This design was run with modified .lib files in place of the original ASAP7 PDK's. Gate delays, capacitances and power were changed (see the excerpt below), so these are not the results of the original ASAP7. The PDK's .lef, .gds and wire RC files are unchanged.

[src/rtl/asic_ram_serializer.sv]
// Transmit-side stand-in for the ASIC RAM readout link: pops 16-bit words from a FIFO
// and shifts them out MSB first on an active-low line, framed by active-low TransmitOn.
//
// state | meaning
// IDLE  | waiting for StartTransmit with a non-zero WordCount
// FETCH | waiting for the FIFO to hold the first word of the frame
// LOAD  | capturing the first word, clearing bit/period counters
// SHIFT | serializing; prefetches the next word during the last bit
// GAP   | forced idle so the receiver sees TransmitOn high and resets
module asic_ram_serializer #(
  parameter int BIT_PERIOD = 8,
  parameter int GAP_CYCLES = 16
) (
  input  logic        Clk,
  input  logic        reset,
  input  logic        StartTransmit,
  input  logic [15:0] WordCount,
  input  logic [15:0] fifo_data,
  input  logic        fifo_empty,
  output logic        fifo_rd_en,
  output logic        Dout,
  output logic        TransmitOn,
  output logic        Busy,
  output logic        Done,
  output logic        Underrun
);

  localparam int PW = $clog2(BIT_PERIOD);
  localparam int GW = $clog2(GAP_CYCLES + 1);
  localparam logic [PW-1:0] PCNT_LAST    = PW'(BIT_PERIOD - 1);
  localparam logic [PW-1:0] PCNT_WIN_END = PW'(BIT_PERIOD - 3);
  localparam logic [GW-1:0] GAP_LOAD     = GW'(GAP_CYCLES - 1);

  localparam logic [2:0] IDLE  = 3'd0;
  localparam logic [2:0] FETCH = 3'd1;
  localparam logic [2:0] LOAD  = 3'd2;
  localparam logic [2:0] SHIFT = 3'd3;
  localparam logic [2:0] GAP   = 3'd4;

  logic [2:0]    state;
  logic [15:0]   words_left;
  logic [15:0]   shift_reg;
  logic [15:0]   next_word;
  logic [3:0]    bit_cnt;
  logic [PW-1:0] period_cnt;
  logic [GW-1:0] gap_cnt;
  logic          pf_pending;
  logic          have_next;
  logic          in_window;
  logic          pf_rd;
  logic          starved;

  // Prefetch window ends two clocks before the wrap so the word is captured in time.
  always_comb begin
    in_window  = (state == SHIFT) && (bit_cnt == 4'd15) && (period_cnt <= PCNT_WIN_END);
    pf_rd      = in_window && (words_left != 16'd0) && !pf_pending && !have_next && !fifo_empty;
    starved    = in_window && (period_cnt == PCNT_WIN_END) && (words_left != 16'd0) &&
                 !pf_pending && !have_next && fifo_empty;
    fifo_rd_en = !reset && !fifo_empty && ((state == FETCH) || pf_rd);
  end

  always_ff @(posedge Clk) begin
    if (reset) begin
      state      <= IDLE;
      words_left <= 16'd0;
      shift_reg  <= 16'd0;
      next_word  <= 16'd0;
      bit_cnt    <= 4'd0;
      period_cnt <= '0;
      gap_cnt    <= '0;
      pf_pending <= 1'b0;
      have_next  <= 1'b0;
      Dout       <= 1'b1;
      TransmitOn <= 1'b1;
      Busy       <= 1'b0;
      Done       <= 1'b0;
      Underrun   <= 1'b0;
    end else begin
      Done <= 1'b0;
      case (state)
        IDLE: begin
          if (StartTransmit && (WordCount != 16'd0)) begin
            words_left <= WordCount;
            Underrun   <= 1'b0;
            Busy       <= 1'b1;
            state      <= FETCH;
          end
        end
        FETCH: begin
          if (!fifo_empty) state <= LOAD;
        end
        LOAD: begin
          shift_reg  <= fifo_data;
          Dout       <= ~fifo_data[15];
          TransmitOn <= 1'b0;
          words_left <= words_left - 1'b1;
          bit_cnt    <= 4'd0;
          period_cnt <= '0;
          pf_pending <= 1'b0;
          have_next  <= 1'b0;
          state      <= SHIFT;
        end
        SHIFT: begin
          if (pf_rd) pf_pending <= 1'b1;
          if (pf_pending) begin
            next_word  <= fifo_data;
            have_next  <= 1'b1;
            pf_pending <= 1'b0;
            words_left <= words_left - 1'b1;
          end
          if (starved) Underrun <= 1'b1;
          if (period_cnt == PCNT_LAST) begin
            period_cnt <= '0;
            if (bit_cnt == 4'd15) begin
              if (have_next) begin
                shift_reg <= next_word;
                Dout      <= ~next_word[15];
                bit_cnt   <= 4'd0;
                have_next <= 1'b0;
              end else begin
                TransmitOn <= 1'b1;
                Dout       <= 1'b1;
                Done       <= 1'b1;
                gap_cnt    <= GAP_LOAD;
                state      <= GAP;
              end
            end else begin
              shift_reg <= {shift_reg[14:0], 1'b0};
              Dout      <= ~shift_reg[14];
              bit_cnt   <= bit_cnt + 1'b1;
            end
          end else begin
            period_cnt <= period_cnt + 1'b1;
          end
        end
        GAP: begin
          if (gap_cnt == '0) begin
            Busy  <= 1'b0;
            state <= IDLE;
          end else begin
            gap_cnt <= gap_cnt - 1'b1;
          end
        end
        default: state <= IDLE;
      endcase
    end
  end

endmodule

[config.mk]
export PLATFORM = asap7
export DESIGN_NAME = asic_ram_serializer
export DESIGN_NICKNAME = d
export VERILOG_FILES = /design/src/rtl/asic_ram_serializer.sv
export SDC_FILE = /design/constraint.sdc
export NUM_CORES = 1
export LEC_CHECK = 0
export ABC_CLOCK_PERIOD_IN_PS = 300
export BUFFER_PORTS_ARGS = -buffer_cell BUFx4_ASAP7_75t_R
export CORE_ASPECT_RATIO = 1.5
export CORE_MARGIN = 1.2
export CORE_UTILIZATION = 57
export CORNER = TC
export CTS_BUF_LIST = BUFx4_ASAP7_75t_R
export DETAILED_ROUTE_END_ITERATION = 12
export PLACE_DENSITY = 0.87
export SLEW_MARGIN = 20
export SYNTH_ARGS = -nofsm -noshare
export SYNTH_HDL_FRONTEND = slang
export SYNTH_SLANG_ARGS = --single-unit
export TC_NLDM_LIB_FILES = /design/modified/asap7sc7p5t_AO_RVT_TT_nldm_211120.lib /design/modified/asap7sc7p5t_INVBUF_RVT_TT_nldm_220122.lib /design/modified/asap7sc7p5t_OA_RVT_TT_nldm_211120.lib /design/modified/asap7sc7p5t_SIMPLE_RVT_TT_nldm_211120.lib /design/modified/asap7sc7p5t_SEQ_RVT_TT_nldm_220123.lib
[constraint.sdc]
# times in ps, capacitances in fF
create_clock -name Clk -period 300 [get_ports Clk]
set_clock_uncertainty 20 [all_clocks]
set_input_delay 15 -clock Clk [delete_from_list [all_inputs] [get_ports Clk]]
set_output_delay 15 -clock Clk [all_outputs]
set_load 2 [all_outputs]
[asap7_excerpts/config.mk]
# Some lines of asap7/config.mk
# The design's config.mk overrides what is set with ?=.
export DONT_USE_CELLS          = *x1p*_ASAP7* *xp*_ASAP7*
export DONT_USE_CELLS          += SDF* ICG*
export PLACE_DENSITY ?= 0.60
export MIN_ROUTING_LAYER       ?= M2
export MIN_CLK_ROUTING_LAYER   ?= M4
export MAX_ROUTING_LAYER       ?= M7
[asap7_excerpts/tech.lef]
# Some lines of asap7/lef/asap7_tech_1x_201209.lef
LAYER M2
  TYPE ROUTING ;
  DIRECTION HORIZONTAL ;
  WIDTH 0.018 ;
  PITCH 0.045 0.036 ;
END M2
LAYER M3
  TYPE ROUTING ;
  DIRECTION VERTICAL ;
  PITCH 0.036 ;
  WIDTH 0.018 ;
END M3
LAYER M4
  TYPE ROUTING ;
  DIRECTION HORIZONTAL ;
  PITCH 0.048 ;
  WIDTH 0.024 ;
END M4
LAYER M5
  TYPE ROUTING ;
  DIRECTION VERTICAL ;
  PITCH 0.048 ;
  WIDTH 0.024 ;
END M5
LAYER M6
  TYPE ROUTING ;
  DIRECTION HORIZONTAL ;
  PITCH 0.064 ;
  WIDTH 0.032 ;
END M6
LAYER M7
  TYPE ROUTING ;
  DIRECTION VERTICAL ;
  PITCH 0.064 ;
  WIDTH 0.032 ;
  TYPE ROUTING ;
  DIRECTION VERTICAL ;
END M7
# Some lines of asap7/lef/asap7sc7p5t_28_R_1x_220121a.lef
SITE asap7sc7p5t
  CLASS CORE ;
  SIZE 0.054 BY 0.270 ;
END asap7sc7p5t
[asap7_excerpts/setRC.tcl]
# Some lines of asap7/setRC.tcl
# kohm/um and fF/um, for estimates until the routed wires are extracted.
set_layer_rc -layer M2 -resistance 4.62311E-02 -capacitance 1.84542E-01
set_layer_rc -layer M3 -resistance 3.63251E-02 -capacitance 1.53955E-01
set_layer_rc -layer M4 -resistance 2.03083E-02 -capacitance 1.89434E-01
set_layer_rc -layer M5 -resistance 1.93005E-02 -capacitance 1.71593E-01
set_layer_rc -layer M6 -resistance 1.18619E-02 -capacitance 1.76146E-01
set_layer_rc -layer M7 -resistance 1.25311E-02 -capacitance 1.47030E-01
set_wire_rc -signal -resistance 3.23151E-02 -capacitance 1.73323E-01
set_wire_rc -clock -resistance 5.13971E-02 -capacitance 1.44549E-01
[asap7_excerpts/modified/cells.lib]
/* Modified .lib (not the original ASAP7 values) */
/* An excerpt, not the whole library; the values are the modified ones that the flow read. Cells:
   for some kinds of gate, the type with the most instances after synthesis of the first run. It
   also covers part of the worst setup path after synthesis of the first run. Delay tables are given
   for some arcs of that path, cut to the rows and columns near its slews and loads. Of an arc's
   conditions, only those that set its delay on the path are kept. The other tables are samples, cut
   to their first index points. Units and nominal conditions, the same in each file, are given once.
   Everything else is left out. */
/* /design/modified/asap7sc7p5t_AO_RVT_TT_nldm_211120.lib (modified) */
library (asap7sc7p5t_AO_RVT_TT_nldm_211120) {
  delay_model : table_lookup;
  capacitive_load_unit (1,ff);
  leakage_power_unit : "1pW";
  time_unit : "1ps";
  voltage_unit : "1V";
  input_threshold_pct_fall : 50;
  input_threshold_pct_rise : 50;
  nom_voltage : 0.7;
  output_threshold_pct_fall : 50;
  output_threshold_pct_rise : 50;
  slew_lower_threshold_pct_fall : 10;
  slew_lower_threshold_pct_rise : 10;
  slew_upper_threshold_pct_fall : 90;
  slew_upper_threshold_pct_rise : 90;
  lu_table_template (delay_template_7x7_x1) {
    variable_1 : input_net_transition;
    variable_2 : total_output_net_capacitance;
  }
  power_lut_template (power_template_7x7_x1) {
    variable_1 : input_transition_time;
    variable_2 : total_output_net_capacitance;
  }
  cell (AO21x1_ASAP7_75t_R) {
    area : 0.08748;
    leakage_power () {
      value : 183.213;
    }
    pin (Y) {
      direction : output;
      function : "(A1 * A2) + (B)";
      internal_power () {
        related_pin : "B";
        when : "(!A1 * !A2)";
        rise_power (power_template_7x7_x1) {
          index_1 ("5, 10, 20");
          index_2 ("0.72, 1.44, 2.88");
          values ( \
            "0.0626646, 0.0651781, 0.0672359", \
            "0.0600854, 0.0624569, 0.0645904", \
            "0.0575583, 0.059557, 0.0622492" \
          );
        }
      }
    }
    pin (A1) {
      direction : input;
      capacitance : 0.66723;
    }
    pin (A2) {
      direction : input;
      capacitance : 0.684024;
    }
    pin (B) {
      direction : input;
      capacitance : 0.684884;
    }
  }
  cell (AO21x2_ASAP7_75t_R) {
    area : 0.10206;
    pin (Y) {
      direction : output;
      function : "(A1 * A2) + (B)";
      timing () {
        related_pin : "A1";
        timing_sense : positive_unate;
        timing_type : combinational;
        cell_rise (delay_template_7x7_x1) {
          index_1 ("5, 10, 20, 40");
          index_2 ("1.44, 2.88, 5.76");
          values ( \
            "13.9961, 16.5214, 20.9057", \
            "14.7868, 17.3076, 21.6924", \
            "16.324, 18.8322, 23.2122", \
            "18.9606, 21.5348, 25.9541" \
          );
        }
      }
    }
    pin (A1) {
      direction : input;
      capacitance : 0.667607;
    }
    pin (A2) {
      direction : input;
      capacitance : 0.68616;
    }
    pin (B) {
      direction : input;
      capacitance : 0.686935;
    }
  }
}
/* /design/modified/asap7sc7p5t_INVBUF_RVT_TT_nldm_220122.lib (modified) */
library (asap7sc7p5t_INVBUF_RVT_TT_nldm_211120) {
  lu_table_template (delay_template_7x7_x1) {
    variable_1 : input_net_transition;
    variable_2 : total_output_net_capacitance;
  }
  cell (BUFx12f_ASAP7_75t_R) {
    area : 0.26244;
    pin (Y) {
      direction : output;
      function : "A";
      timing () {
        related_pin : "A";
        timing_sense : positive_unate;
        timing_type : combinational;
        cell_rise (delay_template_7x7_x1) {
          index_1 ("5, 10");
          index_2 ("5.76, 11.52");
          values ( \
            "12.6045, 14.7534", \
            "14.0776, 16.224" \
          );
        }
      }
    }
    pin (A) {
      direction : input;
      capacitance : 2.90517;
    }
  }
  cell (BUFx2_ASAP7_75t_R) {
    area : 0.0729;
    leakage_power () {
      value : 214.189;
    }
    pin (Y) {
      direction : output;
      function : "A";
    }
    pin (A) {
      direction : input;
      capacitance : 0.662506;
    }
  }
  cell (INVx1_ASAP7_75t_R) {
    area : 0.04374;
    leakage_power () {
      value : 99.2481;
    }
    pin (Y) {
      direction : output;
      function : "!A";
    }
    pin (A) {
      direction : input;
      capacitance : 0.619928;
    }
  }
  cell (INVx2_ASAP7_75t_R) {
    area : 0.05832;
    pin (Y) {
      direction : output;
      function : "!A";
      timing () {
        related_pin : "A";
        timing_sense : negative_unate;
        timing_type : combinational;
        cell_rise (delay_template_7x7_x1) {
          index_1 ("20, 40");
          index_2 ("1.44, 2.88, 5.76, 11.52");
          values ( \
            "7.19596, 9.63248, 13.5073, 20.8734", \
            "9.66479, 13.0543, 18.0773, 25.7401" \
          );
        }
      }
    }
    pin (A) {
      direction : input;
      capacitance : 1.19281;
    }
  }
}
/* /design/modified/asap7sc7p5t_OA_RVT_TT_nldm_211120.lib (modified) */
library (asap7sc7p5t_OA_RVT_TT_nldm_211120) {
  lu_table_template (delay_template_7x7_x1) {
    variable_1 : input_net_transition;
    variable_2 : total_output_net_capacitance;
  }
  power_lut_template (power_template_7x7_x1) {
    variable_1 : input_transition_time;
    variable_2 : total_output_net_capacitance;
  }
  cell (OA211x2_ASAP7_75t_R) {
    area : 0.11664;
    leakage_power () {
      value : 286.787;
    }
    pin (Y) {
      direction : output;
      function : "(A1 * B * C) + (A2 * B * C)";
      timing () {
        related_pin : "B";
        timing_sense : positive_unate;
        timing_type : combinational;
        when : "(A1 * A2 * C)";
        cell_fall (delay_template_7x7_x1) {
          index_1 ("5, 10");
          index_2 ("1.44, 2.88");
          values ( \
            "20.7031, 23.0685", \
            "21.7329, 24.1181" \
          );
        }
      }
      internal_power () {
        related_pin : "C";
        when : "(!A1 * A2 * B)";
        rise_power (power_template_7x7_x1) {
          index_1 ("5, 10");
          index_2 ("1.44, 2.88, 5.76");
          values ( \
            "0.105822, 0.109298, 0.113739", \
            "0.104713, 0.108267, 0.113014" \
          );
        }
      }
    }
    pin (A1) {
      direction : input;
      capacitance : 0.409997;
    }
    pin (A2) {
      direction : input;
      capacitance : 0.434203;
    }
    pin (B) {
      direction : input;
      capacitance : 0.330802;
    }
    pin (C) {
      direction : input;
      capacitance : 0.339741;
    }
  }
}
/* /design/modified/asap7sc7p5t_SIMPLE_RVT_TT_nldm_211120.lib (modified) */
library (asap7sc7p5t_SIMPLE_RVT_TT_nldm_211120) {
  lu_table_template (delay_template_7x7_x1) {
    variable_1 : input_net_transition;
    variable_2 : total_output_net_capacitance;
  }
  cell (AND2x2_ASAP7_75t_R) {
    area : 0.08748;
    leakage_power () {
      value : 184.237;
    }
    pin (Y) {
      direction : output;
      function : "(A * B)";
    }
    pin (A) {
      direction : input;
      capacitance : 0.492993;
    }
    pin (B) {
      direction : input;
      capacitance : 0.536848;
    }
  }
  cell (AND3x1_ASAP7_75t_R) {
    area : 0.08748;
    pin (Y) {
      direction : output;
      function : "(A * B * C)";
      timing () {
        related_pin : "C";
        timing_sense : positive_unate;
        timing_type : combinational;
        cell_rise (delay_template_7x7_x1) {
          index_1 ("10, 20");
          index_2 ("1.44, 2.88, 5.76");
          values ( \
            "20.1792, 24.8312, 33.3375", \
            "21.4332, 26.0739, 34.5757" \
          );
        }
      }
    }
    pin (A) {
      direction : input;
      capacitance : 0.60155;
    }
    pin (B) {
      direction : input;
      capacitance : 0.564075;
    }
    pin (C) {
      direction : input;
      capacitance : 0.563336;
    }
  }
  cell (NAND2x1_ASAP7_75t_R) {
    area : 0.08748;
    leakage_power () {
      value : 181.559;
    }
    pin (Y) {
      direction : output;
      function : "(!A) + (!B)";
      timing () {
        related_pin : "B";
        timing_sense : negative_unate;
        timing_type : combinational;
        cell_fall (delay_template_7x7_x1) {
          index_1 ("5, 10, 20");
          index_2 ("0.72, 1.44");
          values ( \
            "6.5223, 8.65977", \
            "8.14373, 10.2745", \
            "10.2158, 13.1088" \
          );
        }
      }
    }
    pin (A) {
      direction : input;
      capacitance : 1.0892;
    }
    pin (B) {
      direction : input;
      capacitance : 1.08936;
    }
  }
  cell (NOR2x1_ASAP7_75t_R) {
    area : 0.08748;
    leakage_power () {
      value : 186.283;
    }
    pin (Y) {
      direction : output;
      function : "(!A * !B)";
      timing () {
        related_pin : "A";
        timing_sense : negative_unate;
        timing_type : combinational;
        cell_rise (delay_template_7x7_x1) {
          index_1 ("5, 10, 20");
          index_2 ("0.72, 1.44");
          values ( \
            "8.64141, 11.2537", \
            "10.0414, 12.6743", \
            "12.2642, 15.1939" \
          );
        }
      }
    }
    pin (A) {
      direction : input;
      capacitance : 1.26171;
    }
    pin (B) {
      direction : input;
      capacitance : 1.28165;
    }
  }
  cell (OR2x6_ASAP7_75t_R) {
    area : 0.17496;
    pin (Y) {
      direction : output;
      function : "(A) + (B)";
      timing () {
        related_pin : "B";
        timing_sense : positive_unate;
        timing_type : combinational;
        cell_rise (delay_template_7x7_x1) {
          index_1 ("5, 10, 20");
          index_2 ("5.76, 11.52");
          values ( \
            "13.8548, 16.6191", \
            "14.8382, 17.6125", \
            "17.027, 19.8033" \
          );
        }
      }
    }
    pin (A) {
      direction : input;
      capacitance : 1.10827;
    }
    pin (B) {
      direction : input;
      capacitance : 1.09318;
    }
  }
  cell (OR3x1_ASAP7_75t_R) {
    area : 0.08748;
    leakage_power () {
      value : 138.301;
    }
    pin (Y) {
      direction : output;
      function : "(A) + (B) + (C)";
    }
    pin (A) {
      direction : input;
      capacitance : 0.644745;
    }
    pin (B) {
      direction : input;
      capacitance : 0.602838;
    }
    pin (C) {
      direction : input;
      capacitance : 0.603149;
    }
  }
}
/* /design/modified/asap7sc7p5t_SEQ_RVT_TT_nldm_220123.lib (modified) */
library (asap7sc7p5t_SEQ_RVT_TT_nldm_220123) {
  lu_table_template (delay_template_7x7) {
    variable_1 : input_net_transition;
    variable_2 : total_output_net_capacitance;
  }
  power_lut_template (passive_power_template_7x1) {
    variable_1 : input_transition_time;
  }
  cell (DFFHQNx1_ASAP7_75t_R) {
    area : 0.2916;
    leakage_power () {
      value : 500.827;
    }
    pin (QN) {
      direction : output;
      function : "IQN";
      timing () {
        related_pin : "CLK";
        timing_sense : non_unate;
        timing_type : rising_edge;
        cell_fall (delay_template_7x7) {
          index_1 ("5, 10");
          index_2 ("5.76, 11.52, 23.04");
          values ( \
            "40.6816, 52.4416, 74.1883", \
            "41.6726, 53.4297, 75.1864" \
          );
        }
      }
    }
    pin (CLK) {
      direction : input;
      capacitance : 0.484231;
      internal_power () {
        when : "(!D * !QN)";
        fall_power (passive_power_template_7x1) {
          index_1 ("5, 10");
          values ( \
            "0.31561, 0.313723" \
          );
        }
      }
    }
    pin (D) {
      direction : input;
      capacitance : 0.569998;
    }
    ff (IQN,IQNN) {
      clocked_on : "CLK";
      next_state : "!D";
    }
  }
}
# results with the modified .lib
The excerpt's cells in the synthesized netlist of the first run --
Instances and area:
- DFFHQNx1 | number 69, area of all instances 20.120 µm²
- AO21x1 | number 58, area of all instances 5.074 µm²
- OA211x2 | number 53, area of all instances 6.182 µm²
- NAND2x1 | number 47, area of all instances 4.112 µm²
- BUFx2 | number 43, area of all instances 3.135 µm²
- INVx1 | number 39, area of all instances 1.706 µm²
- AND2x2 | number 19, area of all instances 1.662 µm²
- AND3x1 | number 16, area of all instances 1.400 µm²
- NOR2x1 | number 15, area of all instances 1.312 µm²
- OR3x1 | number 12, area of all instances 1.050 µm²
- BUFx12f | number 2, area of all instances 0.525 µm²
- INVx2 | number 2, area of all instances 0.117 µm²
- OR2x6 | number 1, area of all instances 0.175 µm²
- AO21x2 | number 1, area of all instances 0.102 µm²
- other types (20) | number 102, area of all instances 12.276 µm²
- all cells | number 479, area of all instances 58.947 µm²

Cell delays on the worst setup path before layout of the first run --
Ideal clock, no wire load.
Launch: path kind register -> register, clock arrival at the launching flip-flop 0.0 ps
Arcs:
- DFFHQNx1 | timing arc CLK->QN, edges rise->fall, slew at the input 0.0 ps, load 5.80 fF, cell delay 39.8 ps
- INVx2 | timing arc A->Y, edges fall->rise, slew at the input 30.4 ps, load 5.11 fF, cell delay 14.9 ps
- AND3x1 | timing arc C->Y, edges rise->rise, slew at the input 18.5 ps, load 1.49 fF, cell delay 21.4 ps
- BUFx6f | timing arc A->Y, edges rise->rise, slew at the input 13.9 ps, load 5.33 fF, cell delay 16.4 ps
- AO21x2 | timing arc A1->Y, edges rise->rise, slew at the input 10.1 ps, load 1.49 fF, cell delay 14.9 ps
- BUFx6f | timing arc A->Y, edges rise->rise, slew at the input 8.4 ps, load 7.39 fF, cell delay 16.2 ps
- OR2x6 | timing arc B->Y, edges rise->rise, slew at the input 12.5 ps, load 6.59 fF, cell delay 15.8 ps
- BUFx12f | timing arc A->Y, edges rise->rise, slew at the input 9.6 ps, load 10.88 fF, cell delay 15.9 ps
- NAND2x1 | timing arc B->Y, edges rise->fall, slew at the input 11.2 ps, load 0.33 fF, cell delay 7.2 ps
- OA211x2 | timing arc B->Y, edges fall->fall, slew at the input 7.1 ps, load 1.49 fF, cell delay 21.2 ps
- BUFx6f | timing arc A->Y, edges fall->fall, slew at the input 9.3 ps, load 0.57 fF, cell delay 13.0 ps
At the end point: arrival time 196.6 ps, required time 277.4 ps, setup slack 80.8 ps

# results with the modified .lib
==> results of run 1 <==
kinds of logic (layout without fill, tap and decap cells):
kind of cell	Yosys count	count (layout)	synth area share
AOI/OAI and AO/OA	171	171	0.317
buffers and inverters	108	192	0.140
DFF	69	69	0.341
and+or+nand+nor	131	131	0.202
power groups by stage:
| stage | logic [uW] | registers [uW] | clock network [uW] |
|---|---|---|---|
| floorplan | 139 | 190 | 0 |
| global placement | 140 | 193 | 0 |
| detailed placement | 142 | 193 | 0 |
| CTS | 156 | 188 | 139 |
| global route | 166 | 189 | 148 |
| finish | 158 | 188 | 137 |
area by class of cell:
cell class              instances  area, um2
clock buffers                   9      0.919
clock inverters                 6      0.321
fillers                       509       32.0
inverters                      41       1.82
multi-input cells             302       30.6
flip-flops and latches         69       20.1
well taps                      90       2.62
repair buffers                136       11.4
routing by layer:
layer,up-vias,part of all wire,GRT usage
M1,1822,-,-
M2,2402,0.33,0.185
M3,270,0.55,0.204
M4,39,0.084,0.0204
M5,0,0.033,0.0372
M6,0,0,0
M7,-,0,0
cells in the final DEF (no fill, tap or decap), types with 5 or more instances in the layout:
cell      count
OA211x2      53
BUFx2        86
DFFHQNx1     68
NOR2x1       15
OR3x1        12
OAI21x1      13
INVx1        41
AND2x2       19
AOI21x1      16
OR2x2         5
INVx2         6
OA21x2        8
BUFx4        50
AND3x1       16
BUFx3         7
AO21x1       58
OR5x1         5
NAND2x1      47
AO32x1       10
path summary, 6_finish.rpt:
check	startpoint	to	slack, ps	cells past startpoint
hold reg to reg	gap_cnt[4]$_SDFFE_PP0P_	gap_cnt[4]$_SDFFE_PP0P_	11	1
setup reg to reg	state[1]$_SDFFE_PP0P_	shift_reg[1]$_SDFFE_PP0P_	47	7
hold / removal	fifo_empty	Underrun$_SDFFE_PP0P_	5	6
setup / recovery	state[2]$_SDFFE_PP0P_	fifo_rd_en	18	6
what timing repair did:
| item | CTS | global route |
|---|---|---|
| gates resized for setup | 0 | 1 |
| hold buffers | 84 | 2 |
| setup endpoints to repair | 0 | 1 |
| hold endpoints to repair | 53 | 3 |
| setup buffers | 0 | 0 |
critical path: cells and delay by family, from the launching register on:
family	cells	cell delay, ps
and+or+nand+nor	2	73
DFF	1	46
buffers and inverters	2	37
AOI/OAI and AO/OA	2	34
metrics by stage:
step | power [uW] | cell area [um2] | hold WS, ps
after CTS | 482 | 67.6 | 0.0651
after detailed placement | 335 | 60.2 | 11.0
after global routing | 503 | 67.8 | 4.01
after global placement | 333 | 60.2 | 9.48
final | 483 | 67.8 | 5.38
after floorplan | 328 | 58.9 | 3.29
==> impl_metrics.json, run 1 <==
{
  "diodes": 0,
  "syn_to_final_growth_pct": 14.9,
  "p_sw_uw": 206,
  "crit_path_max_incr_delay_ps": 46,
  "yosysMostFrequentCell": "DFFHQNx1",
  "final-setup-viol-count": 0,
  "first_global_vias": 4505,
  "drc_errors": 0,
  "power.density_mw_per_mm2": 7130,
  "drt_iter0_drc": 148,
  "combPwrFrac": 0.327,
  "worstMarginPinSlew_ps": 109,
  "wl_m3_um": 642,
  "place_hpwl_um": 747,
  "yosysWarnings": 1,
  "dp_slack_ps": 54.6,
  "clk_latency_ps": 53,
  "critPathMaxFanout": 14,
  "postLayoutCoreUtil": 0.679,
  "slew_viol_final": 0,
  "setup_slack_ps": 18.4,
  "hp-class": "primary input to register",
  "dpl.cell_count": 552,
  "synthTopCellsByArea": "DFFHQNx1 34%, OA211x2 10%, AO21x1 8.6%",
  "p_int_uw": 278,
  "maxCapViolCount": 0,
  "place_congestion": 0.532,
  "synth_seq_cells": 69,
  "clk_path_buf_depth": 2,
  "swShare": 0.426,
  "crit_required_ps": 265,
  "status": "finished clean",
  "m2_length_um": 379,
  "drt_wl_total_mm": 1.16,
  "grt_usage": 0.0930,
  "end_kind": "output port",
  "rsz0062_at_grt": "no",
  "crit_chain": "INVx1 > OR3x1 > OR5x1 > AO21x1 > AOI211x1 > BUFx4",
  "vias": 4533,
  "yosys.cell_types.count": 34,
  "drive_above_1_share": 0.428,
  "cts-root-buf": "BUFx4",
  "core_area_um2": 99.7,
  "synth_nets": 515,
  "num_rows": 45,
  "viasPerCell": 6.94,
  "path_clk_slew_ps": 19,
  "hold_violations": 0,
  "start_util": 0.591,
  "slew_headroom": 0.659,
  "num_io_pins": 42,
  "worst-setup-path-type": "register to output port",
  "arrival_ps": 247,
  "slowest_stage": "DFFHQNx2",
  "synth_common_cells": "69 x DFFHQNx1, 58 x AO21x1, 53 x OA211x2",
  "layout_worst_path_cycle_share": 0.939,
  "netlist_area_um2": 58.9,
  "p_leak_uw": 0.109,
  "synth_flop_cell": "DFFHQNx1",
  "dr.pass1.iters": 4,
  "cts_buffers": 9,
  "start_kind": "register",
  "cts_tree": "done",
  "seq_area_frac_synth": 0.341,
  "portBuffers": 41,
  "syn_inst": 479,
  "htreeDepth": 3,
  "yosysTopAreaCell": "DFFHQNx1",
  "overflow": 0,
  "fp.dieW_um": 10.7,
  "clock_power_share": 0.283,
  "synth.top_cell.area_share": 0.341,
  "drtAntennaViolNets": 0,
  "wl_per_cell_um": 1.77,
  "grt_pass1_wl_mm": 1.97,
  "die_area_um2": 159,
  "grt_start_max_net_pins": 36,
  "syn_avg_cell_area_um2": 0.123,
  "ir_worst_vdd_v": 0.00193,
  "period_needed_ps": 282,
  "tns_ps": 0,
  "fp.dieH_um": 14.9,
  "pwr-share-seq": 0.389,
  "clock.fmax_mhz": 3550,
  "wl_m4_um": 97,
  "layout.nets": 595,
  "async_reset_ff_frac": 0,
  "cts_sinks": 69,
  "instances_no_fill": 653
}
Power figures use the tool's default switching activity.
==> run 2: changes to the inputs <==
--- a/config.mk
+++ b/config.mk
@@ -9,11 +9,11 @@
 export BUFFER_PORTS_ARGS = -buffer_cell BUFx4_ASAP7_75t_R
 export CORE_ASPECT_RATIO = 1.5
 export CORE_MARGIN = 1.2
-export CORE_UTILIZATION = 57
+export CORE_UTILIZATION = 61
 export CORNER = TC
 export CTS_BUF_LIST = BUFx4_ASAP7_75t_R
 export DETAILED_ROUTE_END_ITERATION = 12
-export PLACE_DENSITY = 0.87
+export PLACE_DENSITY = 0.91
 export SLEW_MARGIN = 20
 export SYNTH_ARGS = -nofsm -noshare
 export SYNTH_HDL_FRONTEND = slang
# results with the modified .lib
==> run 2 against run 1 <==
Compared with the run above:
- die area fell by 5.3%
- cell count fell by 0.77%
- non-clock buffer count fell by 2
- final area fell by 0.56%
- clock power barely moved
- combinational power barely moved
- critical path depth did not move
- clock-buffer cell count did not move
==> impl_metrics.json, run 2 (synthesis gave the netlist of run 1 again) <==
{
  "hold_depth": 3,
  "power.density_mw_per_mm2": 7140,
  "diodes": 0,
  "wl_m4_um": 119,
  "drt_iter0_drc": 145,
  "final-setup-viol-count": 0,
  "slowest_stage": "DFFHQNx1",
  "m2_length_um": 387,
  "worstMarginPinSlew_ps": 108,
  "drt_wl_total_mm": 1.18,
  "dpl.cell_count": 550,
  "status": "finished clean",
  "crit_path_max_incr_delay_ps": 51,
  "grt_usage": 0.0978,
  "maxCapViolCount": 0,
  "cts_buffers": 9,
  "vias": 4630,
  "layout_worst_path_cycle_share": 0.964,
  "drc_errors": 0,
  "num_rows": 44,
  "fp.dieH_um": 14.4,
  "slew_viol_final": 0,
  "critPathMaxFanout": 11,
  "layout_common_cells": "84 x BUFx2, 69 x DFFHQNx1, 58 x AO21x1",
  "maxUsedRoutingLayer": "M5",
  "grt_pass1_wl_mm": 1.96,
  "cts-root-buf": "BUFx4",
  "seq_area_um2": 20.1,
  "drive_above_1_share": 0.423,
  "viasPerCell": 7.15,
  "cts_sinks": 69,
  "crit_required_ps": 265,
  "num_io_pins": 42,
  "multiInputGateArea_um2": 30.6,
  "htreeDepth": 3,
  "hp-class": "primary input to register",
  "grt_start_max_net_pins": 32,
  "layout.nets": 593,
  "arrival_ps": 254,
  "portBuffers": 41,
  "first_global_vias": 4535,
  "start_util": 0.625,
  "clk_latency_ps": 52,
  "cts_tree": "done",
  "hold_violations": 0,
  "tns_ps": 0,
  "core_area_um2": 94.3,
  "p_leak_uw": 0.109,
  "fill_cells": 432,
  "rsz0062_at_grt": "no",
  "wl_m3_um": 639,
  "drtAntennaViolNets": 0,
  "wl_per_cell_um": 1.81,
  "clock.fmax_mhz": 3460,
  "place_hpwl_um": 758,
  "slew_headroom": 0.662,
  "ff2ff_path_depth": 6,
  "start_kind": "register",
  "instances_no_fill": 648,
  "place_congestion": 0.554,
  "path_clk_slew_ps": 18,
  "fp.dieW_um": 10.4,
  "clk_path_buf_depth": 2,
  "ir_worst_vdd_v": 0.00199,
  "period_needed_ps": 289,
  "final_common_cell": "BUFx2",
  "end_kind": "output port",
  "dr.pass1.iters": 6,
  "overflow": 0,
  "worst-setup-path-type": "register to output port",
  "crit_chain": "INVx1 > OR3x1 > OR5x1 > AO21x1 > AOI211x1 > BUFx4",
  "syn_to_final_growth_pct": 14.3,
  "die_area_um2": 151
}
run 2: cell count changes in the layout (fill, tap and decap cells not counted), sizes merged:
cell,before,now
BUF,145,143
INV,47,46
run 2: worst max-delay path: cells and delay by family (launching register included):
kind                   cells  cell delay [ps]
AOI/OAI and AO/OA          2               36
and+or+nand+nor            2               71
buffers and inverters      2               42
DFF                        1               51
run 2: power by group:
part / switching, uW / internal [uW] / leakage (uW)
combinational: 89.9 / 67.2 / 0.0732
sequential: 21.9 / 167 / 0.0333
clock: 93.1 / 42.5 / 0.00213
total: 205 / 276 / 0.109
run 2: final cells by class:
class	instances	area share
Clock inverter	5	0.00411
Inverter	41	0.0271
Multi-Input combinational cell	302	0.454
Timing Repair Buffer	134	0.165
Clock buffer	9	0.0136
Tap cell	88	0.0381
Sequential cell	69	0.299
run 2: path summary, 6_finish.rpt:
kind | start | endpoint | slack (ps)
min reg2reg | gap_cnt[4]$_SDFFE_PP0P_ | gap_cnt[4]$_SDFFE_PP0P_ | 11
max reg2reg | state[2]$_SDFFE_PP0P_ | bit_cnt[2]$_SDFFE_PP0P_ | 61
min | reset | words_left[3]$_SDFFE_PP0P_ | 3
max | state[2]$_SDFFE_PP0P_ | fifo_rd_en | 11
run 2: what timing repair did:
action	4_1_cts	5_1_grt
endpoints found under the hold margin	53	0
setup buffers	0	0
hold buffers	84	0
gates resized for setup	0	0
run 2: routing by layer:
metal  GRT usage  up-vias
M2         0.189     2469
M3         0.222      314
M6             0        0
M4        0.0252       30
M7             0        -
M5        0.0322        0
M1             -     1817
run 2: stage by stage:
step	cell area [um2]	worst slack [ps]	hold WS [ps]	power (uW)	utilization
floorplan	58.9	80.8	3.29	328	-
global placement	60.1	68.7	9.96	333	0.637
detailed placement	60.1	64.0	10.3	335	0.637
CTS	67.4	13.1	1.93	479	0.714
global route	67.4	2.90	2.13	499	0.714
finish	67.4	10.8	2.63	481	0.714
